## src/rtl/spi_bank_pkg.sv

```systemverilog
// rtl/spi_bank_pkg.sv - shared types and frame-geometry helpers for the SPI omega bank
//
// Purpose: frame width, commit address and bit-counter width helpers, plus the
//          receive state enum used by spi_omega_bank.
package spi_bank_pkg;

    typedef enum logic {
        IDLE = 1'b0,
        RECV = 1'b1
    } state_e;

    function automatic int frame_w(input int addr_w, input int word_w);
        return addr_w + word_w;
    endfunction

    // The all-ones address is reserved for the broadcast commit frame.
    function automatic int commit_addr(input int addr_w);
        return (1 << addr_w) - 1;
    endfunction

    // Counter must hold 0..FRAME_W+1; FRAME_W+1 marks an overrun.
    function automatic int cnt_width(input int fw);
        return $clog2(fw + 2);
    endfunction

    localparam int DEF_FRAME_W = frame_w(4, 40);
    localparam int DEF_CNT_W   = cnt_width(DEF_FRAME_W);

endpackage

```

## src/rtl/spi_sync_edge.sv

```systemverilog
// rtl/spi_sync_edge.sv - multi-flop synchroniser with rise/fall detection
//
// Purpose: bring one asynchronous pin into clk and flag its edges.
// Ports:
//   clk, rst_n   system clock, asynchronous active-low reset
//   din          asynchronous input pin
//   level        synchronised level (last stage)
//   rise, fall   1-cycle pulses, last stage compared against one extra flop
module spi_sync_edge #(
    parameter int STAGES = 2
) (
    input  logic clk,
    input  logic rst_n,
    input  logic din,
    output logic level,
    output logic rise,
    output logic fall
);

    logic [STAGES-1:0] sync_q;
    logic              prev_q;

    // Reset to 0 so a select pin already low at reset release produces no
    // fall edge: the receiver then waits for a genuine new frame.
    always_ff @(posedge clk or negedge rst_n) begin
        if (!rst_n) begin
            sync_q <= '0;
            prev_q <= 1'b0;
        end else begin
            sync_q <= {sync_q[STAGES-2:0], din};
            prev_q <= sync_q[STAGES-1];
        end
    end

    assign level = sync_q[STAGES-1];
    assign rise  = sync_q[STAGES-1] & ~prev_q;
    assign fall  = ~sync_q[STAGES-1] & prev_q;

endmodule

```

## src/rtl/spi_omega_bank.sv

```systemverilog
// rtl/spi_omega_bank.sv - multi-channel SPI tuning-word receiver with shadow/commit
//
// Purpose: receive {address, word} SPI mode-0 frames in the clk domain, write
//          per-channel shadow registers and move them to the active omega
//          outputs immediately (AUTO_COMMIT) or on a broadcast commit frame.
// Ports:
//   clk, rst_n    system clock, asynchronous active-low reset
//   sck,mosi,ssel SPI pins (mode 0, MSB first, select active low)
//   omega         active words, channel k at [k*WORD_W +: WORD_W]
//   omega_update  1-cycle pulse when any active word is written
//   frame_err     1-cycle pulse when a frame is rejected
module spi_omega_bank
    import spi_bank_pkg::*;
#(
    parameter int N_CH        = 4,
    parameter int WORD_W      = 40,
    parameter int ADDR_W      = 4,
    parameter int AUTO_COMMIT = 0,
    parameter int SYNC_STAGES = 2
) (
    input  logic                   clk,
    input  logic                   rst_n,
    input  logic                   sck,
    input  logic                   mosi,
    input  logic                   ssel,
    output logic [N_CH*WORD_W-1:0] omega,
    output logic                   omega_update,
    output logic                   frame_err
);

    localparam int FRAME_W = frame_w(ADDR_W, WORD_W);
    localparam int CNT_W   = cnt_width(FRAME_W);

    localparam logic [CNT_W-1:0]  CNT_FULL = CNT_W'(FRAME_W);
    localparam logic [CNT_W-1:0]  CNT_SAT  = CNT_W'(FRAME_W + 1);
    localparam logic [ADDR_W-1:0] COMMIT_A = ADDR_W'(commit_addr(ADDR_W));
    localparam logic [ADDR_W-1:0] NCH_A    = ADDR_W'(N_CH);
    localparam logic              AUTO     = (AUTO_COMMIT != 0);

    if (N_CH < 1 || N_CH >= (1 << ADDR_W)) begin : g_bad_nch
        $error("spi_omega_bank: N_CH must be in 1..2**ADDR_W-1");
    end
    if (SYNC_STAGES < 2) begin : g_bad_sync
        $error("spi_omega_bank: SYNC_STAGES must be >= 2");
    end

    logic sck_rise, ssel_rise, ssel_fall, mosi_lvl;
    logic sck_unused_lvl, sck_unused_fall, ssel_unused_lvl;
    logic mosi_unused_rise, mosi_unused_fall;

    spi_sync_edge #(.STAGES(SYNC_STAGES)) u_sync_sck (
        .clk(clk), .rst_n(rst_n), .din(sck),
        .level(sck_unused_lvl), .rise(sck_rise), .fall(sck_unused_fall)
    );
    spi_sync_edge #(.STAGES(SYNC_STAGES)) u_sync_ssel (
        .clk(clk), .rst_n(rst_n), .din(ssel),
        .level(ssel_unused_lvl), .rise(ssel_rise), .fall(ssel_fall)
    );
    spi_sync_edge #(.STAGES(SYNC_STAGES)) u_sync_mosi (
        .clk(clk), .rst_n(rst_n), .din(mosi),
        .level(mosi_lvl), .rise(mosi_unused_rise), .fall(mosi_unused_fall)
    );

    state_e             state_q, state_d;
    logic [CNT_W-1:0]   cnt_q, cnt_d;
    logic [FRAME_W-1:0] shift_q, shift_d;
    logic               eval_q, eval_d;
    logic               upd_q, upd_d;
    logic               err_q, err_d;
    logic [WORD_W-1:0]  shadow_q [N_CH];
    logic [WORD_W-1:0]  active_q [N_CH];

    logic [ADDR_W-1:0]  frm_addr;
    logic [WORD_W-1:0]  frm_data;
    logic [N_CH-1:0]    wr_vec;
    logic               commit_all;

    assign frm_addr = shift_q[FRAME_W-1 -: ADDR_W];
    assign frm_data = shift_q[WORD_W-1:0];

    // Receive FSM. A sck edge in the same cycle as the closing ssel edge is
    // still shifted in, so the frame is judged on its complete bit count.
    always_comb begin
        state_d = state_q;
        cnt_d   = cnt_q;
        shift_d = shift_q;
        eval_d  = 1'b0;
        case (state_q)
            IDLE: begin
                if (ssel_fall) begin
                    state_d = RECV;
                    cnt_d   = '0;
                    shift_d = '0;
                end
            end
            RECV: begin
                if (sck_rise) begin
                    shift_d = {shift_q[FRAME_W-2:0], mosi_lvl};
                    if (cnt_q != CNT_SAT) begin
                        cnt_d = cnt_q + CNT_W'(1);
                    end
                end
                if (ssel_rise) begin
                    state_d = IDLE;
                    eval_d  = 1'b1;
                end
            end
            default: state_d = IDLE;
        endcase
    end

    // Decode runs one cycle after the closing edge on the settled counter and
    // shift register; a new frame starting in that cycle clears them only at
    // the end of it, so the previous result is unaffected.
    always_comb begin
        wr_vec     = '0;
        commit_all = 1'b0;
        upd_d      = 1'b0;
        err_d      = 1'b0;
        if (eval_q && cnt_q != '0) begin
            if (cnt_q != CNT_FULL) begin
                err_d = 1'b1;
            end else if (frm_addr == COMMIT_A) begin
                commit_all = 1'b1;
                upd_d      = 1'b1;
            end else if (frm_addr < NCH_A) begin
                for (int k = 0; k < N_CH; k++) begin
                    wr_vec[k] = (frm_addr == ADDR_W'(k));
                end
                upd_d = AUTO;
            end else begin
                err_d = 1'b1;
            end
        end
    end

    always_ff @(posedge clk or negedge rst_n) begin
        if (!rst_n) begin
            state_q <= IDLE;
            cnt_q   <= '0;
            shift_q <= '0;
            eval_q  <= 1'b0;
            upd_q   <= 1'b0;
            err_q   <= 1'b0;
        end else begin
            state_q <= state_d;
            cnt_q   <= cnt_d;
            shift_q <= shift_d;
            eval_q  <= eval_d;
            upd_q   <= upd_d;
            err_q   <= err_d;
        end
    end

    always_ff @(posedge clk or negedge rst_n) begin
        if (!rst_n) begin
            for (int k = 0; k < N_CH; k++) begin
                shadow_q[k] <= '0;
                active_q[k] <= '0;
            end
        end else begin
            for (int k = 0; k < N_CH; k++) begin
                if (wr_vec[k]) begin
                    shadow_q[k] <= frm_data;
                end
                if (commit_all) begin
                    active_q[k] <= shadow_q[k];
                end else if (wr_vec[k] && AUTO) begin
                    active_q[k] <= frm_data;
                end
            end
        end
    end

    for (genvar g = 0; g < N_CH; g++) begin : g_omega
        assign omega[g*WORD_W +: WORD_W] = active_q[g];
    end

    assign omega_update = upd_q;
    assign frame_err    = err_q;

endmodule

```

## config.mk

```make
export PLATFORM = asap7
export DESIGN_NAME = spi_omega_bank
export DESIGN_NICKNAME = d
export VERILOG_FILES = /design/src/rtl/spi_bank_pkg.sv /design/src/rtl/spi_sync_edge.sv /design/src/rtl/spi_omega_bank.sv
export SDC_FILE = /design/constraint.sdc
export NUM_CORES = 1
export LEC_CHECK = 0
export BUFFER_PORTS_ARGS = -buffer_cell BUFx4_ASAP7_75t_R
export CAP_MARGIN = 10
export CORE_MARGIN = 3
export CORE_UTILIZATION = 55
export CORNER = BC
export CTS_CLUSTER_SIZE = 14
export DETAILED_ROUTE_END_ITERATION = 8
export PLACE_DENSITY = 0.76
export SLEW_MARGIN = 20
export SYNTH_ARGS = -nofsm -noshare
export SYNTH_HDL_FRONTEND = slang
export SYNTH_HIERARCHICAL = 1
export SYNTH_MINIMUM_KEEP_SIZE = 0
export SYNTH_SLANG_ARGS = --single-unit
```

## constraint.sdc

```tcl
# times in ps, capacitances in fF
create_clock -name clk -period 236 [get_ports clk]
set_clock_uncertainty 15 [all_clocks]
set_input_delay 70.8 -clock clk [delete_from_list [all_inputs] [get_ports clk]]
set_output_delay 70.8 -clock clk [all_outputs]
set_load 10 [all_outputs]
```

### Word level (Yosys, flattened, before mapping)

Cells that the tools add are included.

* output and inout port bits: 162
* word-level logic and storage cells: 65
* flip-flop bits (word level): 382
* bits of input ports: 5

* reductions and logical operators: 5
* order comparisons: 1
* bitwise logic cells: 7
* eq/ne operators: 9
* add/subtract/negate cells: 1
* mux-type cells: 23

Operators by type and width (count)
* $mux 44: 2
* $pmux 44 s2: 1
* $mux 6: 3
* $mux 4: 4
* $ne 6x6->1 const B: 2
* $pmux 6 s2: 1
* $mux 1: 11
* $eq 4x2->1 const B: 2
* $add 6x1->6 const B: 1
* $reduce_bool 6->1: 1
* $eq 4x1->1 const B: 1
* $eq 4x4->1 const B: 1
* $logic_not 4->1: 1
* $lt 4x3->1 const B: 1
* $ne 2x2->1 const B: 2
* $not 1->1: 4
* $and 1x1->1: 3
* $reduce_and 3->1: 1
* $ne 2x1->1 const B: 1
* $pmux 1 s2: 1
* $reduce_and 2->1: 1
* $logic_and 1x1->1: 1

### Depth between registers and ports, before layout

Gate-level depths: netlist of the first run.

* depth after elaboration: 5
* gate-level depth with buffers: 7
* mapped depth without buffers: 6

### By module

The synthesis of the first run kept the hierarchy.

By module, submodules not included
* spi_omega_bank: times used 1, area an instance 235.102 µm², seq. area each 141.776 µm², cells each 1409
* spi_sync_edge: times used 3, area an instance 1.545 µm², seq. area each 1.137 µm², cells each 8

### Worst setup path before layout of the first run

No wires, ideal clock.

* path type: reg-to-reg
* from: reg cnt_q[5]
* to: reg shadow_q[111] (netlist bit)
* clock period less this slack: 217.7 ps
* library setup time: 15.0 ps
* data arrival time: 187.7 ps
* path slack: 18.3 ps
* cell stages (with the launch flop): 6
* required time: 206.0 ps
* path buffers: 1
* cell sequence: DFFASRHQNx1 > OR4x1 > OR5x1 > BUFx3 > AND2x2 > AOI21x1

* longest elaborated chain between the ends: 3
* elaborated cells on any way between the ends: 5
* those cells by class: eq/ne (1); mux (2); reduce/logical (2)

Ends and longest elaborated chain
* from (decl): RTL line spi_omega_bank.sv:65 `logic [CNT_W-1:0] cnt_q, cnt_d;`
* from (signal assigned): RTL line spi_omega_bank.sv:147 `cnt_q <= cnt_d;`
* $ne 6x6->1 or $reduce_bool 6->1 (tied branches): RTL line spi_omega_bank.sv:121, spi_omega_bank.sv:120
* $mux 4 or $logic_and 1x1->1 (tied branches): RTL line spi_omega_bank.sv:121, spi_omega_bank.sv:120
* $mux 4 (*): RTL line spi_omega_bank.sv:120 `if (eval_q && cnt_q != '0) begin`
* to (signal, indexed assignment): RTL line spi_omega_bank.sv:164 `shadow_q[k] <= frm_data;`
* to (decl): RTL line spi_omega_bank.sv:70 `logic [WORD_W-1:0] shadow_q [N_CH];`

Mark *: on every way between the ends. The rest lies on a longest branch, timed or not.
A chain may end at the register's enable or synchronous reset.

### Worst setup path in the final report of the first run

* from: reg active_q, in the netlist omega[79]
* to: out omega[79]

RTL lines
* from (decl): RTL line spi_omega_bank.sv:71 `logic [WORD_W-1:0] active_q [N_CH];`
* from (signal, indexed assignment): RTL line spi_omega_bank.sv:167 `active_q[k] <= shadow_q[k];`
* from (signal, indexed assignment): RTL line spi_omega_bank.sv:169 `active_q[k] <= frm_data;`
* to (decl): RTL line spi_omega_bank.sv:26 `output logic [N_CH*WORD_W-1:0] omega,`

No word-level cell between the ends.

==> results.md, run 1 <==
* Row Count at 76
* Final WL at 4910 µm
* Status: finished clean
* Core Area at 427 µm²
* Die Y at 26.8 µm
* Root Driver: BUFx4
* Ant diodes at 0
* Largest net degree at the start of global routing at 47
* Slew headroom at 66.7%
* Syn_area_per_cell at 0.167 µm²
* Layout area overhead at 27.6%
* Max Cap Violations at 0
* Placed standard-cell area at 276 µm²
* DR vias/cell at 6.64
* First-pass GRT wire length at 7510 µm
* Remaining DRCs at 0
* Arrival @ worst endpoint at 150 ps
* Reg2reg setup slack at 2 ps
* Reg-to-reg endpoint: shadow_q[17]
* M3 WL at between 2000 and 3000 µm
* Starting Density at 56.0%
* Fill count at 1974
* Total congestion overflow at 0
* Detail Route Antenna Nets at 0
* Worst-Margin Slew at 107 ps
* Reg2reg start: eval_q
* Startpoint types: flop
* H-Tree Depth at 2
* Fin crit share at 99.9%
* Clock transition at path regs at 12 ps
* Syn Inst Count at 1429
* Crit-path leading delay family: flip-flops
* DIE AREA at 721 µm²
* IO Pins at 167
* Final Hold Fails at 0
* GP Congestion at 0.548
* Ys Warns at 35
* CTS buffer count at 43
* Final nets at 2077
* Peak fanout along the critical path at 2
* Multi-input gate area at between 70 and 80 µm²
* Vias in the first global route at 13400
* HP Class: input port to flop
* Endpoints failing setup at 0
* Synthesized area at between 200 and 250 µm²
* WL M2 at 1660 µm
* Clock Latency Late Sink at 75 ps
* Port Buffers at 166
* Crit. End Element: primary output
* Clk buf depth at 3
* Total track usage at 7.91%
* RSZ-0062 raised after global routing: true
* Worst hold endpoint: u_sync_ssel/sync_q[0]
* Sink Count at 382
* Post-route minimum period at 236 ps
* DRT iter0 DRCs at 376
* Share of cells above drive strength 1 at 40.7%
* Power per cell area at 12500 mW/mm²
* Hold Startpoint: ssel
* Wire length per cell at about 2.2 µm
* Hold depth at 3
* Via count at 15000
* DRT Pass-1 Iters at 5
* CTS tree: built
* F_max at between 4000 and 5000 MHz
* Die Span X at 26.8 µm
* Final Max Tran Viols at 0
* VDD IR max at 0.00613 V
* WP buf/inv at 2
* Slowest CP cell: DFFASRHQNx1
* Finished Cell Area at between 300 and 400 µm²
* Leakage at roughly 0.18 µW
* M4 wire len at a little under 500 µm
* DP HPWL at ~3400 µm
* CP Data Required Time at between 150 and 200 ps
* Max incr delay on CP at ~45 ps
* R2R cell count at 5
* Tot Pwr at roughly 3800 µW
* Critical path class: flop to primary output
* FF/Latch Area at 145 µm²
* Critical-path cell list: INVx2 -> BUFx6f
per-layer routing:
metal  GRT usage (%)  up-vias  share of wire, %
M1                 -     5394                 -
M5              1.46        0               2.5
M4              2.62      162                10
M7                 0        -                 0
M3              17.1      852                54
M2              17.1     8575                34
M6                 0        0                 0
stage by stage:
stage	util, %	cells	setup TNS, ps	setup slack, ps	hold WS (ps)
floorplan	-	1807	0	18.3	15.8
global placement	64.6	2074	0	19.4	16.4
detailed placement	64.6	2074	0	18.3	17.3
CTS	69.7	2184	-46.7	-2.84	4.22
global route	71.5	2256	-643	-7.75	2.69
finish	71.5	2256	0	0.343	9.55
worst min-delay path: stages:
cell   delay [ps]
BUFx2          10
BUFx4          17
BUFx2          13
cell type report:
class	instances	area share, %
Clock buffer	77	3.91
Inverter	181	3.11
Multi-Input combinational cell	739	25.0
Sequential cell	382	47.5
Tap cell	152	1.45
Tie cell	382	5.48
Timing Repair Buffer	343	13.6
power breakdown:
part / leakage, µW / internal (µW) / total [µW] / switching [µW]
registers: 0.0381 / 1370 / 1400 / 23.9
clock network: 0.0102 / 1270 / 2110 / 841
logic: 0.130 / 84.4 / 316 / 232
total: 0.179 / 2730 / 3820 / 1100
placed cells by master (no fill, tap or decap), drive strengths merged:
cell,n
BUF,420
DFFASRHQN,382
TIEHI,382
INV,181
NAND2,169
OA21,167
AND2,159
AOI21,157
OAI22,43
OR4,5
OAI21,5
OR5,4
AND5,4
AND4,4
AND3,3
NOR2,3
OR3,3
NOR3,3
AO21,2
AO32,2
OR2,2
AO221,2
NAND3,1
AOI22,1
sequential cells by signal (all words and copies together) (netlist names):
signal,cells
shadow_q,160
omega_update,1
u_sync_ssel/prev_q,1
u_sync_ssel/sync_q,2
omega,160
u_sync_mosi/sync_q,2
eval_q,1
u_sync_sck/prev_q,1
u_sync_sck/sync_q,2
shift_q,44
state_q,1
cnt_q,6
frame_err,1
how the worst max path moves through the flow:
stage | start | endpoint | slack, ps | cells after the start
5_1_grt | omega[129] | omega[129] | -8 | 2
2_1_floorplan | cnt_q[5] | shadow_q[111] | 18 | 5
3_5_place_dp | cnt_q[2] | shadow_q[36] | 18 | 6
3_3_place_gp | cnt_q[2] | shadow_q[36] | 19 | 6
6_report | omega[79] | omega[79] | 0.3 | 2
4_1_cts | omega[138] | omega[138] | -3 | 2
repair_timing:
item                                    in CTS  in global routing
pin swaps                                    0                  0
setup buffers                               24                 72
endpoints found under the setup margin     162                162
resized for setup                          334                 88
hold buffers                                 9                  0
endpoints found under the hold margin       36                  0
Power figures use the tool's default switching activity.
==> inputs of run 2 (changes only) <==
--- a/config.mk
+++ b/config.mk
@@ -13,6 +13,7 @@
 export CTS_CLUSTER_SIZE = 14
 export DETAILED_ROUTE_END_ITERATION = 8
 export PLACE_DENSITY = 0.76
+export RECOVER_POWER = 50
 export SLEW_MARGIN = 20
 export SYNTH_ARGS = -nofsm -noshare
 export SYNTH_HDL_FRONTEND = slang
==> results.md, run 2 (synthesis results as in run 1) <==
* Core Area at 427 µm²
* Post-Place Cells at ~2100
* Remaining DRCs at 0
* M4 wire len at 515 µm
* VDD IR max at between 0.006 and 0.007 V
* Final Hold Fails at 0
* Power per cell area at 12500 mW/mm²
* Critical-path cell list: INVx2 -> BUFx6f
* Crit. End Element: primary output
* CTS tree: built
* Endpoints failing setup at 0
* CP Data Required Time at 150 ps
* Ant diodes at 0
* Final Max Tran Viols at 0
* DRT Pass-1 Iters at 4
* Total congestion overflow at 0
* Share of cells above drive strength 1 at between 40% and 50%
* Wire length per cell at about 2.2 µm
* Arrival @ worst endpoint at about 150 ps
* Clk buf depth at 3
* Fin crit share at 99.9%
* Tot Pwr at 3820 µW
* DP HPWL at about 3400 µm
* Starting Density at 56.0%
* F_max at 4240 MHz
* GP Congestion at 0.548
* Status: finished clean
* Max Cap Violations at 0
* Row Count at 76
* IO Pins at 167
* Largest net degree at the start of global routing at 47
* Startpoint types: flop
* Final hold slack at roughly 9.6 ps
* Setup TNS at 0 ps
* Slowest CP cell: DFFASRHQNx1
* Vias in the first global route at about 13000
* DR top layer: M5
* Final nets at 2077
* Die Span X at 26.8 µm
* Worst-Margin Slew at about 160 ps
* Fill count at 1989
* Total track usage at about 7.9%
* Worst Setup SP: omega[79]
* Max incr delay on CP at 45 ps
* HP Class: input port to flop
* Die Y at 26.8 µm
* H-Tree Depth at 2
* Crit-path leading delay family: flip-flops
* Post-route minimum period at 236 ps
* Peak fanout along the critical path at 2
* Final cell count without fillers at about 2300
* Slew headroom at approximately half
* DRT iter0 DRCs at 409
* Critical path class: flop to primary output
* DIE AREA at about 700 µm²
* RSZ-0062 raised after global routing: true
* PnR worst setup slack at 0.293 ps
* Sink Count at 382
* Layout area overhead at 27.3%
* Clock Latency Late Sink at 75 ps
* Most frequent cells in the layout: 382 x DFFASRHQNx1, 382 x TIEHIx1, 191 x BUFx6f
* CTS buffer count at 43
* Leakage at between 0.15 and 0.2 µW
* WL M2 at 1640 µm
* Placement Setup Slack at around 18 ps
* Final WL at slightly below 5000 µm
* Reg2reg start: eval_q
* WP buf/inv at 2
* Clock transition at path regs at 12 ps
* Root Driver: BUFx4
* M3 WL at 2630 µm
* First-pass GRT wire length at 7510 µm
* Detail Route Antenna Nets at 0
* Hold Startpoint: ssel
* Via count at about 15000
* Port Buffers at 166
* DR vias/cell at 6.62
==> run 2: changes by cell type in the layout (fill, tap and decap cells not counted) <==
cell | previous run | this run
BUFx2 | 24 | 40
BUFx3 | 132 | 124
BUFx6f | 198 | 191
BUFx8 | 52 | 51
==> run 2: worst paths after layout <==
kind | endpoint | slack, ps | depth (start not counted)
min in group asynchronous | omega[158] | 34 | 3
worst max register to register | shadow_q[17] | 1 | 5
worst min register to register | u_sync_sck/sync_q[1] | 15 | 1
worst min-delay path | u_sync_ssel/sync_q[0] | 10 | 3
max in group asynchronous | shadow_q[143] | 58 | 4
worst max-delay path | omega[79] | 0.3 | 2
==> run 2: layer usage <==
| layer | track usage [%] | vias up |
|---|---|---|
| M5 | 1.46 | 0 |
| M6 | 0 | 0 |
| M7 | 0 | - |
| M2 | 17.1 | 8499 |
| M1 | - | 5394 |
| M4 | 2.62 | 169 |
| M3 | 17.1 | 882 |
==> run 2: stage by stage <==
| stage | utilization, % | area (µm²) |
|---|---|---|
| 6_report | 71.3 | 304 |
| 5_1_grt | 71.3 | 304 |
| 4_1_cts | 69.7 | 297 |
| 3_5_place_dp | 64.6 | 276 |
| 3_3_place_gp | 64.6 | 276 |
| 2_1_floorplan | - | 256 |
==> run 2: repair_timing <==
item                                    4_1_cts  5_1_grt
endpoints found under the setup margin      162      162
hold endpoints to repair                     36        0
resized for setup                           334       88
hold buffers                                  9        0
pin swaps                                     0        0
setup buffers                                24       72
==> run 2: worst register-to-register path, stage by stage (launching register included) <==
cell         delay (ps)
DFFASRHQNx1          43
OR4x1                42
OR5x1                39
BUFx6f               21
AND2x2               51
AOI21x1              10
==> run 2: layout make-up <==
class | count | area [µm²] | share of cell area, %
sequential | 382 | 145 | 47.6
clock buffer | 77 | 11.9 | 3.92
inverter | 181 | 9.48 | 3.11
tie | 382 | 16.7 | 5.49
tap | 152 | 4.43 | 1.46
timing repair buffer | 343 | 40.8 | 13.4
multi-input combinational | 739 | 76.2 | 25.0
==> run 2: where the power goes <==
group	internal, µW	switching, µW	total, µW
sequential	1370	23.9	1400
combinational	79.1	230	309
clock	1270	841	2110
==> inputs of run 3 (changes only) <==
--- a/config.mk
+++ b/config.mk
@@ -5,6 +5,7 @@
 export SDC_FILE = /design/constraint.sdc
 export NUM_CORES = 1
 export LEC_CHECK = 0
+export ABC_AREA = 1
 export BUFFER_PORTS_ARGS = -buffer_cell BUFx4_ASAP7_75t_R
 export CAP_MARGIN = 10
 export CORE_MARGIN = 3
==> results.md, run 3 <==
* Final WL at about 6000 µm
* Final Max Tran Viols at 0
* DR vias/cell at approximately 6.4
* Share of cells above drive strength 1 at 27.1%
* Remaining DRCs at 0
* RSZ-0062 raised after global routing: true
* Leakage at approximately 0.22 µW
* Port Buffers at around 170
* Die Y at 28.5 µm
* Placement Setup Slack at 0.698 ps
* Slew headroom at 18.9%
* Fill count at 2315
* Critical path class: flop to flop
* DP HPWL at 3980 µm
* Core Area at slightly below 500 µm²
* Worst-Margin Slew at approximately 260 ps
* F_max at 4100 MHz
* M4 wire len at 653 µm
* Gr busiest metal: M2
* Via count at 18500
* Max Cap Violations at 0
* Finished Cell Area at 362 µm²
* Layout area overhead at 30.4%
* DIE AREA at between 800 and 900 µm²
* First-pass GRT wire length at 9060 µm
* DRT Pass-1 Iters at 4
* GR Layer Usage M3 at 18.4%
* Sink Count at 382
* Peak fanout along the critical path at 29
* Setup TNS at -58.7 ps
* Fin crit share at 103%
* Root Driver: BUFx8
* Violated checks: setup timing
* CTS buffer count at 31
* Startpoint types: flop
* HP Class: input port to flop
* Final nets at approximately 2800
* M3 WL at roughly 3100 µm
* H-Tree Depth at 1
* Total track usage at about 8.5%
* Syn_area_per_cell at 0.142 µm²
* Clock transition at path regs at 12 ps
* Endpoints failing setup at 18
* PnR worst setup slack at -8.15 ps
* Tot Pwr at 3760 µW
* Vias in the first global route at about 17000
* Syn Inst Count at 1950
* M2 usage in global routing at about a fifth
* CP Data Required Time at roughly 280 ps
* Arrival @ worst endpoint at 290 ps
* Detail Route Antenna Nets at 0
* Total congestion overflow at 0
* FF/Latch Area at 145 µm²
* Clock Latency Late Sink at 78 ps
* Row Count at 82
* WL M2 at between 2000 and 2500 µm
* GP Congestion at 0.551
* Multi-input gate area at 108 µm²
* Synthesized area at 277 µm²
* Crit. End Element: flop
* Final Hold Fails at 0
* Ys Warns at 35
* Largest net degree at the start of global routing at 73
* Die Span X at 28.5 µm
* Ant diodes at 0
* Clk buf depth at 3
* Post-route minimum period at 244 ps
* Status: complete, but fails checks
* DRT iter0 DRCs at 400
* Most frequent cells in the layout: 627 x NOR2x1, 382 x DFFASRHQNx1, 382 x TIEHIx1
* IO Pins at between 150 and 200
* Power per cell area at 10400 mW/mm²
* CTS tree: built
* Wire length per cell at 2.05 µm
* Starting Density at 55.9%
* Final cell count without fillers at 2910
* Post-Place Cells at 2631
* Most common cell after layout, fill and taps aside: NOR2x1
* Placed standard-cell area at 318 µm²
* GRT M4 Usage at 2.09%
* VDD IR max at 0.00682 V
run 3: cell types whose count changed in the layout (fill, tap and decap cells not counted), moves of 48 or more:
| cell | change |
|---|---|
| INVx1 | +140 |
| AND2x2 | -154 |
| AOI21x1 | +167 |
| BUFx3 | +136 |
| INVx2 | +67 |
| NOR2x1 | +624 |
| NAND2x1 | -159 |
| OA21x2 | -164 |
| BUFx8 | -48 |
run 3: timing repair:
action,CTS,global route
setup endpoints to repair,308,386
hold endpoints to repair,14,0
gates cloned,0,4
pin swaps,2,17
setup buffers,139,95
gates resized for setup,489,60
hold buffers,8,0
run 3: routing by layer:
layer	up-vias	share of wire (%)
M6	0	0
M1	6992	-
M5	0	2.6
M4	148	11
M7	-	0
M2	10300	34
M3	1056	52
run 3: worst paths after layout:
path,startpoint,endpoint,slack [ps],depth (start not counted)
hold / removal,mosi,u_sync_mosi/sync_q[0],6,3
min in group asynchronous,rst_n,omega_update,22,3
hold reg to reg,u_sync_mosi/sync_q[0],u_sync_mosi/sync_q[1],19,1
max in group asynchronous,rst_n,shadow_q[144],78,3
setup reg to reg,cnt_q[0],omega[72],-8,7
setup / recovery,cnt_q[0],omega[72],-8,7
run 3: cell type report:
type / instances / area share [%]
clock buffers: 31 / 2.63
clock inverters: 2 / 0.137
inverters: 388 / 5.39
multi-input cells: 1062 / 29.7
flip-flops and latches: 382 / 40.0
well taps: 164 / 1.32
tie cells: 382 / 4.62
repair buffers: 499 / 16.1
run 3: worst max-delay path, stage by stage (launching register included):
cell and delay, ps:
DFFASRHQNx1 56, NAND2x2 23, NOR3x2 19, NAND3x2 25
BUFx6f 18, BUFx12f 15, NOR2x1 17, NOR2x1 10
run 3: where the power goes:
part / internal (µW) / total [µW] / switching (µW)
clock: 1160 / 2050 / 888
sequential: 1380 / 1400 / 23.3
combinational: 77.5 / 304 / 226
run 3: metrics by stage:
step,hold slack [ps],util [%]
4_1_cts,4.51,70.6
2_1_floorplan,15.8,-
6_report,5.99,72.9
3_3_place_gp,16.6,64.0
3_5_place_dp,16.7,64.0
5_1_grt,3.72,72.9
